The PDK used here is IHP SG13G2 with a modified .lib file: the timing, capacitance and power values were changed, while the .lef, .gds and wire RC files are unchanged. All results below are for the modified .lib, and differ from what the original PDK gives.

--- src/rtl/dual_fetch_queue_if.sv ---
// -----------------------------------------------------------------------------
// dual_fetch_queue_if
//
// Bundles the fetch/issue signals of the dual-issue fetch queue.
//   master : the fetch queue itself (drives PC1, issue slots, count)
//   slave  : the environment (instruction cache + decode + branch resolution)
//
// Signals:
//   PC1            fetch address to the instruction cache
//   IC1, IC2       instructions at PC1 and PC1+4 (combinational cache reply)
//   fetch_stall    hold fetch: no enqueue, no PC advance
//   redirect_valid flush queue and restart fetch at redirect_pc
//   redirect_pc    restart address (low two bits ignored)
//   issue_valid1/2 oldest / second-oldest slot valid
//   issue_instr1/2 slot instructions
//   issue_pc1/2    slot PCs
//   issue_take     entries decode consumes this cycle (3 behaves as 2)
//   count          occupied entries
// -----------------------------------------------------------------------------
interface dual_fetch_queue_if #(
    parameter int DEPTH = 8
);
    localparam int CNT_W = $clog2(DEPTH) + 1;

    logic [63:0]      PC1;
    logic [31:0]      IC1;
    logic [31:0]      IC2;
    logic             fetch_stall;
    logic             redirect_valid;
    logic [63:0]      redirect_pc;
    logic             issue_valid1;
    logic             issue_valid2;
    logic [31:0]      issue_instr1;
    logic [31:0]      issue_instr2;
    logic [63:0]      issue_pc1;
    logic [63:0]      issue_pc2;
    logic [1:0]       issue_take;
    logic [CNT_W-1:0] count;

    modport master (
        output PC1,
        input  IC1, IC2,
        input  fetch_stall, redirect_valid, redirect_pc,
        output issue_valid1, issue_valid2,
        output issue_instr1, issue_instr2,
        output issue_pc1, issue_pc2,
        input  issue_take,
        output count
    );

    modport slave (
        input  PC1,
        output IC1, IC2,
        output fetch_stall, redirect_valid, redirect_pc,
        input  issue_valid1, issue_valid2,
        input  issue_instr1, issue_instr2,
        input  issue_pc1, issue_pc2,
        output issue_take,
        input  count
    );
endinterface

--- src/rtl/dual_fetch_queue.sv ---
// -----------------------------------------------------------------------------
// dual_fetch_queue
//
// Fetch stage and instruction buffer of the dual-issue LEGv8 core. Generates
// the fetch PC, enqueues the two instructions the cache returns per cycle into
// a circular buffer, and presents the two oldest entries to decode. A redirect
// flushes the buffer and restarts fetch at the redirect target.
//
// Parameters:
//   DEPTH     queue entries (power of two, >= 4)
//   RESET_PC  fetch address after reset
//
// Ports:
//   CLOCK     rising-edge clock
//   RESET     asynchronous active-low reset
//   bus       dual_fetch_queue_if.master (fetch, redirect and issue signals)
// -----------------------------------------------------------------------------
module dual_fetch_queue #(
    parameter int          DEPTH    = 8,
    parameter logic [63:0] RESET_PC = 64'h0
) (
    input  logic              CLOCK,
    input  logic              RESET,
    dual_fetch_queue_if.master bus
);
    localparam int PTR_W = $clog2(DEPTH);
    localparam int CNT_W = PTR_W + 1;
    localparam logic [CNT_W-1:0] DEPTH_C = CNT_W'(DEPTH);

    // Control state
    logic [63:0]      r_pc;
    logic [PTR_W-1:0] r_rd;
    logic [PTR_W-1:0] r_wr;
    logic [CNT_W-1:0] r_count;

    // Entry storage: {instr, pc}
    logic [31:0]      r_instr_mem [DEPTH];
    logic [63:0]      r_pc_mem    [DEPTH];

    logic [CNT_W-1:0] w_free;
    logic             w_enq;
    logic [1:0]       w_take_cap;
    logic [CNT_W-1:0] w_take_ext;
    logic [CNT_W-1:0] w_eff_take;
    logic [CNT_W-1:0] w_enq_add;
    logic [PTR_W-1:0] w_rd_plus1;
    logic [PTR_W-1:0] w_wr_plus1;
    logic             w_valid1;
    logic             w_valid2;

    // Free space is judged on the pre-take count, so a same-cycle take never
    // unblocks fetch until the following cycle.
    assign w_free     = DEPTH_C - r_count;
    assign w_enq      = !bus.redirect_valid && !bus.fetch_stall &&
                        (w_free >= CNT_W'(2));

    // A take of 3 behaves as 2; anything beyond the occupancy is clipped.
    assign w_take_cap = (bus.issue_take == 2'd3) ? 2'd2 : bus.issue_take;
    assign w_take_ext = CNT_W'(w_take_cap);
    assign w_eff_take = (w_take_ext > r_count) ? r_count : w_take_ext;
    assign w_enq_add  = w_enq ? CNT_W'(2) : '0;

    // Pointers are exactly PTR_W bits wide, so increments wrap modulo DEPTH.
    assign w_rd_plus1 = r_rd + PTR_W'(1);
    assign w_wr_plus1 = r_wr + PTR_W'(1);

    // NOTE: sequential state uses non-blocking assignments so every register
    // samples the pre-edge values regardless of statement order.
    always_ff @(posedge CLOCK or negedge RESET) begin
        if (!RESET) begin
            r_pc    <= RESET_PC;
            r_rd    <= '0;
            r_wr    <= '0;
            r_count <= '0;
        end else if (bus.redirect_valid) begin
            // Redirect wins over take and enqueue; the target is word aligned.
            r_pc    <= bus.redirect_pc & ~64'h3;
            r_rd    <= '0;
            r_wr    <= '0;
            r_count <= '0;
        end else begin
            r_rd    <= r_rd + w_eff_take[PTR_W-1:0];
            r_count <= r_count + w_enq_add - w_eff_take;
            if (w_enq) begin
                r_wr <= r_wr + PTR_W'(2);
                r_pc <= r_pc + 64'd8;
            end
        end
    end

    // NOTE: the entry array has no reset; its contents only become visible
    // through count, which is reset, so stale data is never presented.
    always_ff @(posedge CLOCK) begin
        if (w_enq) begin
            r_instr_mem[r_wr]       <= bus.IC1;
            r_pc_mem[r_wr]          <= r_pc;
            r_instr_mem[w_wr_plus1] <= bus.IC2;
            r_pc_mem[w_wr_plus1]    <= r_pc + 64'd4;
        end
    end

    // Issue slots read straight from the queue head; invalid slots read 0.
    assign w_valid1 = (r_count >= CNT_W'(1));
    assign w_valid2 = (r_count >= CNT_W'(2));

    assign bus.PC1          = r_pc;
    assign bus.count        = r_count;
    assign bus.issue_valid1 = w_valid1;
    assign bus.issue_valid2 = w_valid2;
    assign bus.issue_instr1 = w_valid1 ? r_instr_mem[r_rd]      : 32'd0;
    assign bus.issue_pc1    = w_valid1 ? r_pc_mem[r_rd]         : 64'd0;
    assign bus.issue_instr2 = w_valid2 ? r_instr_mem[w_rd_plus1] : 32'd0;
    assign bus.issue_pc2    = w_valid2 ? r_pc_mem[w_rd_plus1]    : 64'd0;

endmodule

--- src/flat_wrapper.sv ---
// flat-port wrapper written by rule: the top's interface ports become plain ports
module dual_fetch_queue_flat 
#(
    parameter int          DEPTH    = 8,
    parameter logic [63:0] RESET_PC = 64'h0
)
  (CLOCK, RESET, bus_PC1, bus_IC1, bus_IC2, bus_fetch_stall, bus_redirect_valid, bus_redirect_pc, bus_issue_valid1, bus_issue_valid2, bus_issue_instr1, bus_issue_instr2, bus_issue_pc1, bus_issue_pc2, bus_issue_take, bus_count);
  dual_fetch_queue_if #(.DEPTH(DEPTH)) bus_i ();
  input  logic CLOCK;
  input  logic RESET;
  output wire logic [$bits(bus_i.PC1)-1:0] bus_PC1;
  input wire logic [$bits(bus_i.IC1)-1:0] bus_IC1;
  input wire logic [$bits(bus_i.IC2)-1:0] bus_IC2;
  input wire logic [$bits(bus_i.fetch_stall)-1:0] bus_fetch_stall;
  input wire logic [$bits(bus_i.redirect_valid)-1:0] bus_redirect_valid;
  input wire logic [$bits(bus_i.redirect_pc)-1:0] bus_redirect_pc;
  output wire logic [$bits(bus_i.issue_valid1)-1:0] bus_issue_valid1;
  output wire logic [$bits(bus_i.issue_valid2)-1:0] bus_issue_valid2;
  output wire logic [$bits(bus_i.issue_instr1)-1:0] bus_issue_instr1;
  output wire logic [$bits(bus_i.issue_instr2)-1:0] bus_issue_instr2;
  output wire logic [$bits(bus_i.issue_pc1)-1:0] bus_issue_pc1;
  output wire logic [$bits(bus_i.issue_pc2)-1:0] bus_issue_pc2;
  input wire logic [$bits(bus_i.issue_take)-1:0] bus_issue_take;
  output wire logic [$bits(bus_i.count)-1:0] bus_count;
  assign bus_PC1 = bus_i.PC1;
  assign bus_i.IC1 = bus_IC1;
  assign bus_i.IC2 = bus_IC2;
  assign bus_i.fetch_stall = bus_fetch_stall;
  assign bus_i.redirect_valid = bus_redirect_valid;
  assign bus_i.redirect_pc = bus_redirect_pc;
  assign bus_issue_valid1 = bus_i.issue_valid1;
  assign bus_issue_valid2 = bus_i.issue_valid2;
  assign bus_issue_instr1 = bus_i.issue_instr1;
  assign bus_issue_instr2 = bus_i.issue_instr2;
  assign bus_issue_pc1 = bus_i.issue_pc1;
  assign bus_issue_pc2 = bus_i.issue_pc2;
  assign bus_i.issue_take = bus_issue_take;
  assign bus_count = bus_i.count;
  dual_fetch_queue #(.DEPTH(DEPTH), .RESET_PC(RESET_PC)) u_core (.CLOCK(CLOCK), .RESET(RESET), .bus(bus_i));
endmodule
--- config.mk ---
export PLATFORM = ihp-sg13g2
export DESIGN_NAME = dual_fetch_queue_flat
export DESIGN_NICKNAME = d
export VERILOG_FILES = /design/src/rtl/dual_fetch_queue_if.sv /design/src/rtl/dual_fetch_queue.sv /design/src/flat_wrapper.sv
export SDC_FILE = /design/constraint.sdc
export NUM_CORES = 2
export LEC_CHECK = 0
export BUFFER_PORTS_ARGS = -buffer_cell sg13g2_buf_2
export CAP_MARGIN = 10
export CORE_UTILIZATION = 40
export DETAILED_ROUTE_END_ITERATION = 6
export LIB_FILES = /design/modified/sg13g2_stdcell_typ_1p20V_25C.lib
export PLACE_DENSITY_LB_ADDON = 0.08
export SETUP_SLACK_MARGIN = 0.2
export SLEW_MARGIN = 10
export SYNTH_ARGS = -nofsm -noshare
export SYNTH_HDL_FRONTEND = slang
export SYNTH_SLANG_ARGS = --single-unit
--- constraint.sdc ---
create_clock -name CLOCK -period 3.45 [get_ports CLOCK]
set_clock_uncertainty 0.1 [all_clocks]
set_input_delay 0.5175 -clock CLOCK [delete_from_list [all_inputs] [get_ports CLOCK]]
set_output_delay 0.5175 -clock CLOCK [all_outputs]
set_load 0.02 [all_outputs]
--- ihp-sg13g2_excerpts/config.mk ---
# From ihp-sg13g2/config.mk (excerpt)
# A value set with ?= is a default, which the design's own settings replace.
export DONT_USE_CELLS += \
sg13g2_lgcp_1 \
sg13g2_sighold \
sg13g2_slgcp_1 \
sg13g2_dfrbp_2
export IO_PLACER_V ?= Metal2
export IO_PLACER_H ?= Metal3
export MIN_ROUTING_LAYER    ?= Metal2
export MAX_ROUTING_LAYER    ?= Metal5
--- ihp-sg13g2_excerpts/tech.lef ---
# From ihp-sg13g2/lef/sg13g2_tech.lef (excerpt)
LAYER Metal1
  TYPE ROUTING ;
  DIRECTION HORIZONTAL ;
  PITCH 0.42 ;
  WIDTH 0.16 ;
END Metal1
LAYER Metal2
  TYPE ROUTING ;
  DIRECTION VERTICAL ;
  PITCH 0.48 ;
  WIDTH 0.20 ;
END Metal2
LAYER Metal3
  TYPE ROUTING ;
  DIRECTION HORIZONTAL ;
  PITCH 0.42 ;
  WIDTH 0.20 ;
END Metal3
LAYER Metal4
  TYPE ROUTING ;
  DIRECTION VERTICAL ;
  PITCH 0.48 ;
  WIDTH 0.20 ;
END Metal4
LAYER Metal5
  TYPE ROUTING ;
  DIRECTION HORIZONTAL ;
  PITCH 0.42 ;
  WIDTH 0.20 ;
END Metal5
# From ihp-sg13g2/lef/sg13g2_stdcell.lef (excerpt)
SITE CoreSite
  CLASS CORE ;
  SIZE 0.48 BY 3.78 ;
END CoreSite
--- ihp-sg13g2_excerpts/setRC.tcl ---
# From ihp-sg13g2/setRC.tcl (excerpt)
# kohm/um and pF/um, for estimates until the routed wires are extracted.
set_layer_rc -layer Metal2 -resistance 2.53519E-03 -capacitance 1.69121E-04
set_layer_rc -layer Metal3 -resistance 1.54329E-03 -capacitance 1.82832E-04
set_layer_rc -layer Metal4 -resistance 6.31424E-04 -capacitance 1.66454E-04
set_layer_rc -layer Metal5 -resistance 6.84051E-04 -capacitance 8.57431E-05
set_wire_rc -signal -resistance 2.07259E-03 -capacitance 1.73072E-04
set_wire_rc -clock -resistance 2.48603E-03 -capacitance 1.44812E-04
--- ihp-sg13g2_excerpts/modified/cells.lib ---
/* Modified .lib (not the original IHP SG13G2 values) */
/* An excerpt, not the whole library; the values are the modified ones that the flow read. It holds,
   for a selection of cell families, the type with the most instances after synthesis. It also
   covers part of the worst setup path after layout. Some of that path's arcs have their delay
   table, with only the index points near the path's slews and loads. Of an arc's conditions, only
   those that set its delay on the path are kept. The other tables are samples, cut to their first
   index points. Other cells, attributes and tables are omitted. */
/* /design/modified/sg13g2_stdcell_typ_1p20V_25C.lib (modified) */
library (sg13g2_stdcell_typ_1p20V_25C) {
  delay_model : table_lookup;
  capacitive_load_unit (1,pf);
  leakage_power_unit : "1pW";
  time_unit : "1ns";
  voltage_unit : "1V";
  nom_voltage : 1.2;
  power_lut_template (POWER_7x7ds1) {
    variable_1 : input_transition_time;
    variable_2 : total_output_net_capacitance;
  }
  lu_table_template (TIMING_DELAY_7x7ds1) {
    variable_1 : input_net_transition;
    variable_2 : total_output_net_capacitance;
  }
  power_lut_template (passive_POWER_7x1ds1) {
    variable_1 : input_transition_time;
  }
  cell (sg13g2_a21oi_1) {
    area : 9.072;
    cell_leakage_power : 114.477;
    pin (Y) {
      direction : "output";
      function : "!((A1*A2)+B1)";
      max_capacitance : 0.3;
    }
    pin (A1) {
      direction : "input";
      capacitance : 0.00316462;
    }
    pin (A2) {
      direction : "input";
      capacitance : 0.00320196;
    }
    pin (B1) {
      direction : "input";
      capacitance : 0.0030222;
    }
  }
  cell (sg13g2_a22oi_1) {
    area : 10.8486;
    pin (Y) {
      direction : "output";
      function : "!((A1*A2)+(B1*B2))";
      max_capacitance : 0.3;
      timing () {
        related_pin : "A1";
        timing_sense : negative_unate;
        timing_type : combinational;
        when : "(A2 * B1)";
        cell_fall (TIMING_DELAY_7x7ds1) {
          index_1 ("0.0186, 0.0966");
          index_2 ("0.001, 0.0234, 0.039");
          values ( \
            "0.0849736, 0.26677, 0.389355", \
            "0.145325, 0.347064, 0.470444" \
          );
        }
      }
    }
    pin (A1) {
      direction : "input";
      capacitance : 0.00325879;
    }
    pin (A2) {
      direction : "input";
      capacitance : 0.00325047;
    }
    pin (B1) {
      direction : "input";
      capacitance : 0.00318976;
    }
    pin (B2) {
      direction : "input";
      capacitance : 0.00316616;
    }
  }
  cell (sg13g2_and2_1) {
    area : 9.072;
    cell_leakage_power : 255.955;
    pin (X) {
      direction : "output";
      function : "(A*B)";
      max_capacitance : 0.3;
      timing () {
        related_pin : "A";
        timing_sense : positive_unate;
        timing_type : combinational;
        cell_rise (TIMING_DELAY_7x7ds1) {
          index_1 ("0.0186, 0.0966");
          index_2 ("0.001, 0.0234, 0.039");
          values ( \
            "0.106076, 0.216131, 0.286056", \
            "0.15758, 0.269192, 0.338995" \
          );
        }
      }
    }
    pin (A) {
      direction : "input";
      capacitance : 0.00355958;
    }
    pin (B) {
      direction : "input";
      capacitance : 0.00355057;
    }
  }
  cell (sg13g2_buf_1) {
    area : 7.2576;
    cell_leakage_power : 170.991;
    pin (X) {
      direction : "output";
      function : "A";
      max_capacitance : 0.3;
      timing () {
        related_pin : "A";
        timing_sense : positive_unate;
        timing_type : combinational;
        cell_fall (TIMING_DELAY_7x7ds1) {
          index_1 ("0.0186, 0.0966, 0.174");
          index_2 ("0.001, 0.0234");
          values ( \
            "0.0727237, 0.14889", \
            "0.117964, 0.196148", \
            "0.145481, 0.22558" \
          );
        }
      }
    }
    pin (A) {
      direction : "input";
      capacitance : 0.00321401;
    }
  }
  cell (sg13g2_dfrbpq_1) {
    area : 48.9888;
    cell_leakage_power : 530.937;
    pin (Q) {
      direction : "output";
      function : "IQ";
      max_capacitance : 0.3;
    }
    pin (CLK) {
      direction : "input";
      capacitance : 0.00299125;
      internal_power () {
        rise_power (passive_POWER_7x1ds1) {
          index_1 ("0.0186, 0.0966");
          values ( \
            "0.0148027, 0.0142851" \
          );
        }
      }
    }
    pin (D) {
      direction : "input";
      capacitance : 0.00153319;
    }
    pin (RESET_B) {
      direction : "input";
      capacitance : 0.00549359;
    }
    ff (IQ,IQN) {
      clear : "RESET_B'";
      clocked_on : "CLK";
      next_state : "D";
    }
  }
  cell (sg13g2_dfrbpq_2) {
    area : 50.8032;
    pin (Q) {
      direction : "output";
      function : "IQ";
      max_capacitance : 0.6;
      timing () {
        related_pin : "CLK";
        timing_sense : non_unate;
        timing_type : rising_edge;
        cell_fall (TIMING_DELAY_7x7ds1) {
          index_1 ("0.0186, 0.0966");
          index_2 ("0.001, 0.0468, 0.078");
          values ( \
            "0.200155, 0.275003, 0.317074", \
            "0.245248, 0.320009, 0.362125" \
          );
        }
      }
    }
    pin (CLK) {
      direction : "input";
      capacitance : 0.00300138;
    }
    pin (D) {
      direction : "input";
      capacitance : 0.00153714;
    }
    pin (RESET_B) {
      direction : "input";
      capacitance : 0.00554118;
    }
    ff (IQ,IQN) {
      clear : "RESET_B'";
      clocked_on : "CLK";
      next_state : "D";
    }
  }
  cell (sg13g2_inv_1) {
    area : 5.4432;
    cell_leakage_power : 76.8639;
    pin (Y) {
      direction : "output";
      function : "!(A)";
      max_capacitance : 0.3;
      timing () {
        related_pin : "A";
        timing_sense : negative_unate;
        timing_type : combinational;
        cell_rise (TIMING_DELAY_7x7ds1) {
          index_1 ("0.0186, 0.0966");
          index_2 ("0.001, 0.0234");
          values ( \
            "0.020976, 0.0865948", \
            "0.0406301, 0.129927" \
          );
        }
      }
    }
    pin (A) {
      direction : "input";
      capacitance : 0.00338359;
    }
  }
  cell (sg13g2_mux2_1) {
    area : 18.144;
    cell_leakage_power : 367.045;
    pin (X) {
      direction : "output";
      function : "(!S*A0)+(S*A1)";
      max_capacitance : 0.3;
      timing () {
        related_pin : "A0";
        timing_sense : positive_unate;
        timing_type : combinational;
        cell_rise (TIMING_DELAY_7x7ds1) {
          index_1 ("0.0186, 0.0966, 0.174");
          index_2 ("0.001, 0.0234, 0.039");
          values ( \
            "0.0886492, 0.167891, 0.2177", \
            "0.128499, 0.208114, 0.258031", \
            "0.155616, 0.236233, 0.286311" \
          );
        }
      }
      internal_power () {
        related_pin : "S";
        rise_power (POWER_7x7ds1) {
          index_1 ("0.0186, 0.0966");
          index_2 ("0.001, 0.0234");
          values ( \
            "0.0136152, 0.0141861", \
            "0.0134781, 0.0140201" \
          );
        }
      }
    }
    pin (A0) {
      direction : "input";
      capacitance : 0.00339227;
    }
    pin (A1) {
      direction : "input";
      capacitance : 0.00351922;
    }
    pin (S) {
      direction : "input";
      capacitance : 0.00616138;
    }
  }
  cell (sg13g2_nand2_1) {
    area : 7.2576;
    cell_leakage_power : 85.3079;
    pin (Y) {
      direction : "output";
      function : "!(A*B)";
      max_capacitance : 0.3;
      timing () {
        related_pin : "A";
        timing_sense : negative_unate;
        timing_type : combinational;
        cell_rise (TIMING_DELAY_7x7ds1) {
          index_1 ("0.0186, 0.0966");
          index_2 ("0.001, 0.0234, 0.039");
          values ( \
            "0.0308965, 0.11813, 0.176931", \
            "0.0594396, 0.176138, 0.237036" \
          );
        }
      }
      internal_power () {
        related_pin : "B";
        rise_power (POWER_7x7ds1) {
          index_1 ("0.0186, 0.0966, 0.174");
          index_2 ("0.001, 0.0234, 0.039");
          values ( \
            "0.00328004, 0.00352812, 0.00348662", \
            "0.00302352, 0.00329922, 0.00330796", \
            "0.00321914, 0.00319553, 0.00325793" \
          );
        }
      }
    }
    pin (A) {
      direction : "input";
      capacitance : 0.00328996;
    }
    pin (B) {
      direction : "input";
      capacitance : 0.00339506;
    }
  }
  cell (sg13g2_nor2_1) {
    area : 7.2576;
    cell_leakage_power : 87.0697;
    pin (Y) {
      direction : "output";
      function : "!(A+B)";
      max_capacitance : 0.3;
    }
    pin (A) {
      direction : "input";
      capacitance : 0.00410492;
    }
    pin (B) {
      direction : "input";
      capacitance : 0.00394073;
    }
  }
  cell (sg13g2_nor2_2) {
    area : 10.8864;
    pin (Y) {
      direction : "output";
      function : "!(A+B)";
      max_capacitance : 0.3;
      timing () {
        related_pin : "B";
        timing_sense : negative_unate;
        timing_type : combinational;
        cell_rise (TIMING_DELAY_7x7ds1) {
          index_1 ("0.0186, 0.0966");
          index_2 ("0.001, 0.0234, 0.039");
          values ( \
            "0.0382049, 0.12216, 0.178319", \
            "0.0634494, 0.163888, 0.221308" \
          );
        }
      }
    }
    pin (A) {
      direction : "input";
      capacitance : 0.00783448;
    }
    pin (B) {
      direction : "input";
      capacitance : 0.00756583;
    }
  }
  cell (sg13g2_o21ai_1) {
    area : 9.072;
    cell_leakage_power : 179.829;
    pin (Y) {
      direction : "output";
      function : "!((A1+A2)*B1)";
      max_capacitance : 0.3;
      timing () {
        related_pin : "A1";
        timing_sense : negative_unate;
        timing_type : combinational;
        cell_rise (TIMING_DELAY_7x7ds1) {
          index_1 ("0.0186, 0.0966");
          index_2 ("0.001, 0.0234");
          values ( \
            "0.0782046, 0.261644", \
            "0.111558, 0.299557" \
          );
        }
      }
    }
    pin (A1) {
      direction : "input";
      capacitance : 0.00485503;
    }
    pin (A2) {
      direction : "input";
      capacitance : 0.00481046;
    }
    pin (B1) {
      direction : "input";
      capacitance : 0.00462187;
    }
  }
  cell (sg13g2_or2_1) {
    area : 9.072;
    cell_leakage_power : 133.278;
    pin (X) {
      direction : "output";
      function : "(A+B)";
      max_capacitance : 0.3;
      timing () {
        related_pin : "A";
        timing_sense : positive_unate;
        timing_type : combinational;
        cell_rise (TIMING_DELAY_7x7ds1) {
          index_1 ("0.0186, 0.0966");
          index_2 ("0.001, 0.0234");
          values ( \
            "0.0946961, 0.205533", \
            "0.157131, 0.268847" \
          );
        }
      }
    }
    pin (A) {
      direction : "input";
      capacitance : 0.003555;
    }
    pin (B) {
      direction : "input";
      capacitance : 0.00330785;
    }
  }
  cell (sg13g2_tiehi) {
    area : 7.2576;
    cell_leakage_power : 81.2925;
    pin (L_HI) {
      direction : "output";
      function : "1";
    }
  }
  cell (sg13g2_xnor2_1) {
    area : 14.5152;
    cell_leakage_power : 181.133;
    pin (Y) {
      direction : "output";
      function : "!(A^B)";
      max_capacitance : 0.3;
      timing () {
        related_pin : "A";
        timing_sense : non_unate;
        timing_type : combinational;
        cell_rise (TIMING_DELAY_7x7ds1) {
          index_1 ("0.0186, 0.0966, 0.174");
          index_2 ("0.001, 0.0234, 0.039");
          values ( \
            "0.0718029, 0.246068, 0.364778", \
            "0.108158, 0.28853, 0.40772", \
            "0.130742, 0.325204, 0.445425" \
          );
        }
      }
    }
    pin (A) {
      direction : "input";
      capacitance : 0.00747698;
    }
    pin (B) {
      direction : "input";
      capacitance : 0.00676745;
    }
  }
}
The following results are with the modified .lib, not the original.
==> Word level (Yosys, flattened, before mapping) <==
Memories as Yosys holds them, arrays and structs flattened.
Index checks and enable logic that the tools add are counted.
W data, S select, Z words.
{ "word_totals": {"ff_bits": 74, "latchBits": 0, "ramBits": 768, "rom_bits": 0, "input_bits": 134, "output_inout_bits": 262, "mem_count": 2} }
{ "memory_table": {"columns": ["memory", "words", "word_bits", "rd", "rd_clocked_by_memory_dff", "write_ports", "line", "text"], "rows": [
  ["u_core.r_pc_mem", 8, 64, 2, 0, 2, "dual_fetch_queue.sv:38", "logic [63:0] r_pc_mem [DEPTH];"],
  ["u_core.r_instr_mem", 8, 32, 2, 0, 2, "dual_fetch_queue.sv:37", "logic [31:0] r_instr_mem [DEPTH];"]
]} }
{ "op_classes": {"n_addsub": 9, "n_mul": 0, "div": 0, "magnitude_cmp": 4, "eq_ne": 1, "n_shift": 0, "n_mux": 15, "bitwise": 0, "reduce_logical": 5} }
{ "ops": {"columns": ["operator", "n"], "rows": [
  ["$mux W64", 4],
  ["$add A64 B3 Y64 const B", 1],
  ["$add A64 B4 Y64 const B", 1],
  ["$mux W32", 2],
  ["$mux W3", 3],
  ["$ge A4 B2 Y1 const B", 2],
  ["$mux W4", 2],
  ["$add A3 B1 Y3 const B", 2],
  ["$add A4 B4 Y4", 1],
  ["$ge A4 B1 Y1 const B", 1],
  ["$gt A2 B4 Y1", 1],
  ["$mux W2", 2],
  ["$sub A4 B4 Y4", 1],
  ["$sub A4 B4 Y4 const A", 1],
  ["$add A3 B2 Y3 const B", 1],
  ["$add A3 B3 Y3", 1],
  ["$eq A2 B2 Y1 const B", 1],
  ["$logic_and A1 B1 Y1", 2],
  ["$logic_not A1 Y1", 2],
  ["$mux W1", 2],
  ["$reduce_bool A2 Y1", 1]
]} }

==> Logic depth before layout (Yosys ltp) <==
{ "depth": {"ltp_word": 7, "ltp_mapped": 12, "depth_no_buf": 7} }

==> Worst setup path after synthesis <==
No wires, ideal clock.
{ "synth_path": {"path_type": "reg-to-output", "start": "register u_core.r_rd[0]", "end": "output port bus_issue_instr2[11]", "arrival_time_ps": 2027, "t_required_ps": 2832, "path_slack_ps": 806, "path_stages_with_launch": 7, "cell_sequence": "dfrbpq_1 -> buf_2 -> buf_1 -> buf_1 -> mux4_1 -> nand2_1 -> a21oi_1"} }
{ "synth_via": {"elab_chain_len": 3} }
{ "synth_rtl": {"columns": ["element", "line", "text"], "rows": [
  ["from (decl)", "dual_fetch_queue.sv:32", "logic [PTR_W-1:0] r_rd;"],
  ["from (signal assigned)", "dual_fetch_queue.sv:82", "r_rd <= r_rd + w_eff_take[PTR_W-1:0];"],
  ["$add A3 B1 Y3", "dual_fetch_queue.sv:64", "assign w_rd_plus1 = r_rd + PTR_W'(1);"],
  ["$mem_v2 Z8 W32", null, null],
  ["$mux W32", "dual_fetch_queue.sv:112", "assign bus.issue_instr2 = w_valid2 ? r_instr_mem[w_rd_plus1] : 32'd0;"],
  ["to (decl)", "flat_wrapper.sv:20", "output wire logic [$bits(bus_i.issue_instr2)-1:0] bus_issue_instr2;"]
]} }
No other way between the ends.

==> Worst setup path in the final report <==
{ "layout_path": {"start": "register u_core.r_rd[0]", "end": "output port bus_issue_instr2[16]"} }
Same word-level chain as after synthesis.

==> Cells and area after synthesis, for the excerpt's cell types <==
{ "synth_cell_usage": {"columns": ["cell", "n", "area_um2"], "rows": [
  ["dfrbpq_1", 823, 40317.8],
  ["nand2_1", 599, 4347.3],
  ["mux2_1", 477, 8654.7],
  ["o21ai_1", 409, 3710.4],
  ["a21oi_1", 208, 1887.0],
  ["buf_1", 183, 1328.1],
  ["nor2_1", 64, 464.5],
  ["xnor2_1", 57, 827.4],
  ["a22oi_1", 48, 520.7],
  ["inv_1", 47, 255.8],
  ["or2_1", 14, 127.0],
  ["and2_1", 11, 99.8],
  ["nor2_2", 3, 32.7],
  ["tiehi", 1, 7.3],
  ["other types (23)", 950, 20129.0],
  ["all cells", 3894, 82709.4]
]} }

==> Slew, load and delay along the final worst setup path <==
With extracted wires. A load is pins plus wire; the timer also models wire resistance, so a delay can differ from the table's value at that load.
{ "layout_launch": {"path_type": "reg-to-output", "launch_clock_arrival_ns": 0.6120} }
{ "layout_arcs": {"columns": ["cell", "arc", "edges", "wire_delay_in_ns", "input_slew_ns", "output_load_pF", "arc_delay_ns"], "rows": [
  ["dfrbpq_2", "CLK->Q", "rise->fall", 0.0000, 0.0403, 0.0533, 0.2958],
  ["buf_1", "A->X", "fall->fall", 0.0009, 0.1086, 0.0086, 0.1489],
  ["nor2_2", "B->Y", "fall->rise", 0.0001, 0.0522, 0.0170, 0.1139],
  ["buf_2", "A->X", "rise->rise", 0.0001, 0.1094, 0.0238, 0.1833],
  ["a22oi_1", "A1->Y", "rise->fall", 0.0008, 0.0832, 0.0044, 0.1653],
  ["a221oi_1", "B2->Y", "fall->rise", 0.0000, 0.1169, 0.0351, 0.8552],
  ["buf_2", "A->X", "rise->rise", 0.0015, 0.9308, 0.0230, 0.3814]
]} }
{ "layout_capture": {"arrival_time_ns": 2.7596, "t_required_ns": 2.8325, "path_slack_ns": 0.0730} }

The following results are with the modified .lib, not the original.
==> reports/qor.txt <==
Commonest non-fill, non-tap cell in the layout = dfrbpq_1
Leakage power = 9.65 uW
Final setup violation count = 0
Yosys warns = 1
CP endpoint kind = output pin
Residual DRC = 0
Pre-CTS setup slack = 0.103 ns
Nets@finish = 5650
Initial core utilization = 40.5%
Die area = 0.240 mm^2
# fillers = 11100
Num tapcells = 0
Syn_area_per_cell = 21.2 um^2
WP data required = 2.83 ns
Critical path class = flop to output pin
Worst slew pin tran = 0.931 ns
CTS Buf Count = 120
N_diodes = 0
Failing checks = fanout limit
Worst r2r src = u_core.bus.count[3]
Overall routed net length = 194 mm
Commonest non-fill, non-tap cells in the layout = 820 x dfrbpq_1, 752 x tiehi, 528 x nand2_1, 524 x buf_2, 477 x mux2_1
First-pass GRT wire length = 282 mm
DR WL/cell = 35.0 um
CTS Root Cell = buf_16
RSZ-0062 raised after global routing = true
Maxcap violations = 0
H-tree depth = 4
Max-fanout violation count = 1
Hold/Removal Path Class = primary input to flop
Area delta synth->final = 27.4%
Utilization after layout = 51.6%
Final setup margin = 0.0729 ns
Register area = 0.0403 mm^2
Status = complete, but fails checks
Worst EP arrival = 2.76 ns
CTS Buffer Depth = 3
Largest net degree at the start of global routing = 17
Gr ovfl total = 0
CTS clk-pin slew, worst paths = 0.04 ns
Slew HR = 62.9%
Seq/Total Area, Yosys = 48.7%
Average vias per placed instance = 6.07
Share of the synthesized area in the top cell type = 48.7%
Peak supply drop = 12.7 mV
Clock Latency Late Sink = 0.61 ns
Register bit total from synthesis = 823
Largest stage delay, worst path = 0.86 ns
Share of cells above drive strength 1 = 21.1%
Crit Path Max Fanout = 7
Critical-path cell list = buf_1, nor2_2, buf_2, a22oi_1, a221oi_1, buf_2
DR pass1 iterations = 4
Worst Setup Start Kind = flop
Hold Path Origin = bus_redirect_pc[23]
Total I/O pin count = 396
Initial drt markers = 1373
Core ar. = 0.204 mm^2
Period utilization = 97.9%
Gr usage total = 10.1%
Min Tclk post-route = 3.38 ns
Crit path buffers/inverters = 3
CTS tree = done
Vias in the first global route = 35700
Die Wd = 490 um
Worst-path cell with the longest stage delay = a221oi_1
Synth area leader = dfrbpq_1
Post-route ant nets = 0
Clk sinks = 823
Pins Over Slew Limit = 0
Vias = 33500
Initial antenna violation count = 1
Post-Syn Instances = 3894
Synth area leaders = dfrbpq_1 49%, mux4_1 16%, mux2_1 10%, nand2_1 5.3%, o21ai_1 4.5%
Num rows = 119
Area of the multi-input gates = 0.0388 mm^2
Max frequency = 296 MHz
PortBufs = 387
Synth cell types = 37
Die Ht = 490 um
Setup crit start = u_core.r_rd[0]
DP HPWL = 150 mm
Critical path's top delay family = compound AO/OA/AOI/OAI gates
Commonest register cell after synthesis = dfrbpq_1
Cell mode on critical path = buf_2
Power density over the cells = 526 mW/mm^2
Synthesized area = 0.0827 mm^2
Hold Fails Final Rpt = 0
Gp weighted congestion = 0.521
-- final cells by class --
| cell class | instances | area share [%] |
|---|---|---|
| Clock buffer | 130 | 5.56 |
| Inverter | 47 | 0.250 |
| Tie cell | 758 | 5.22 |
| Multi-Input combinational cell | 2620 | 36.9 |
| Timing Repair Buffer | 1146 | 13.8 |
| Sequential cell | 823 | 38.3 |
-- timing repair --
item                                   4_1_cts  5_1_grt
endpoints found under the hold margin      254        4
resized for setup                          380      306
setup endpoints to repair                  197      280
pin swaps                                   24      100
setup buffers                               26       36
hold buffers                                71        3
-- report_power, final --
part	total (uW)	switching (uW)	internal, uW
Sequential	26800	2240	24600
Combinational	19100	7550	11600
Clock	9460	3460	5990
-- Yosys cell counts, types with 2 or more instances --
cell type,n
nor2_1,64
inv_1,47
buf_8,24
buf_1,183
nor3_1,33
buf_16,2
o21ai_1,409
mux4_1,348
mux2_1,477
a22oi_1,48
dfrbpq_1,823
buf_4,83
nor4_2,5
nor3_2,10
and2_1,11
xnor2_1,57
nor2_2,3
a21oi_1,208
a221oi_1,24
or2_1,14
nor4_1,14
nor2b_1,20
xor2_1,14
nand4_1,24
and3_1,7
nand2b_1,171
nand3_1,37
nand2_1,599
and4_1,8
nand3b_1,6
buf_2,110
a21o_1,5
or3_1,2
-- per-stage QoR --
step           hold WS (ns)  std cells  instance area, um^2  total power (uW)  TNS, ns
2_1_floorplan         0.254       4650                88200             39200        0
3_3_place_gp          0.271       5258                93500             44000        0
3_5_place_dp          0.277       5258                93500             44200        0
4_1_cts             0.00332       5485               103000             54500        0
5_1_grt             0.00540       5524               105000             57400  -0.0340
6_report              0.130       5524               105000             55400        0
-- cell families after synthesis --
family | after synthesis | synth area share (%)
compound gates | 694 | 7.90
xor+xnor | 71 | 1.25
buf+inv | 449 | 5.37
flops | 823 | 48.7
mux | 825 | 26.5
other cells | 2 | 0.0175
simple gates | 1030 | 10.2
-- layer usage --
metal	global-route usage, %	share of wire [%]	vias up	routed length (um)
Metal2	23.6	52	15600	101000
Metal3	17.3	47	355	90300
Metal4	0.0737	1.4	4	2670
Metal1	-	-	17600	-
Metal5	0	0.018	-	34
-- path summary, 6_finish.rpt --
path | endpoint | slack (ns) | depth (start not counted)
setup / recovery | bus_issue_instr2[16] | 0.07 | 6
hold reg to reg | u_core.r_pc_mem[6][20] | 0.29 | 2
hold / removal | u_core.bus.PC1[23] | 0.13 | 3
setup reg to reg | u_core.bus.PC1[22] | 0.40 | 10
min in group asynchronous | u_core.bus.PC1[37] | 0.48 | 2
max in group asynchronous | u_core.r_rd[0] | 2.05 | 3
-- sequential cells by signal (all words and copies together), names as in the netlist --
name                cells
u_core.r_instr_mem    256
u_core.bus.count        4
u_core.r_wr             2
u_core.bus.PC1         62
u_core.r_rd             3
u_core.r_pc_mem       496
-- worst reg2reg max path: cells and delay by family (launching register included) --
kind                   cells  stage delay, ns
DFF                        1            0.30
buffers and inverters      5            1.21
AOI/OAI and AO/OA          3            0.88
and+or+nand+nor            2            0.43
Power figures use the tool's default switching activity.
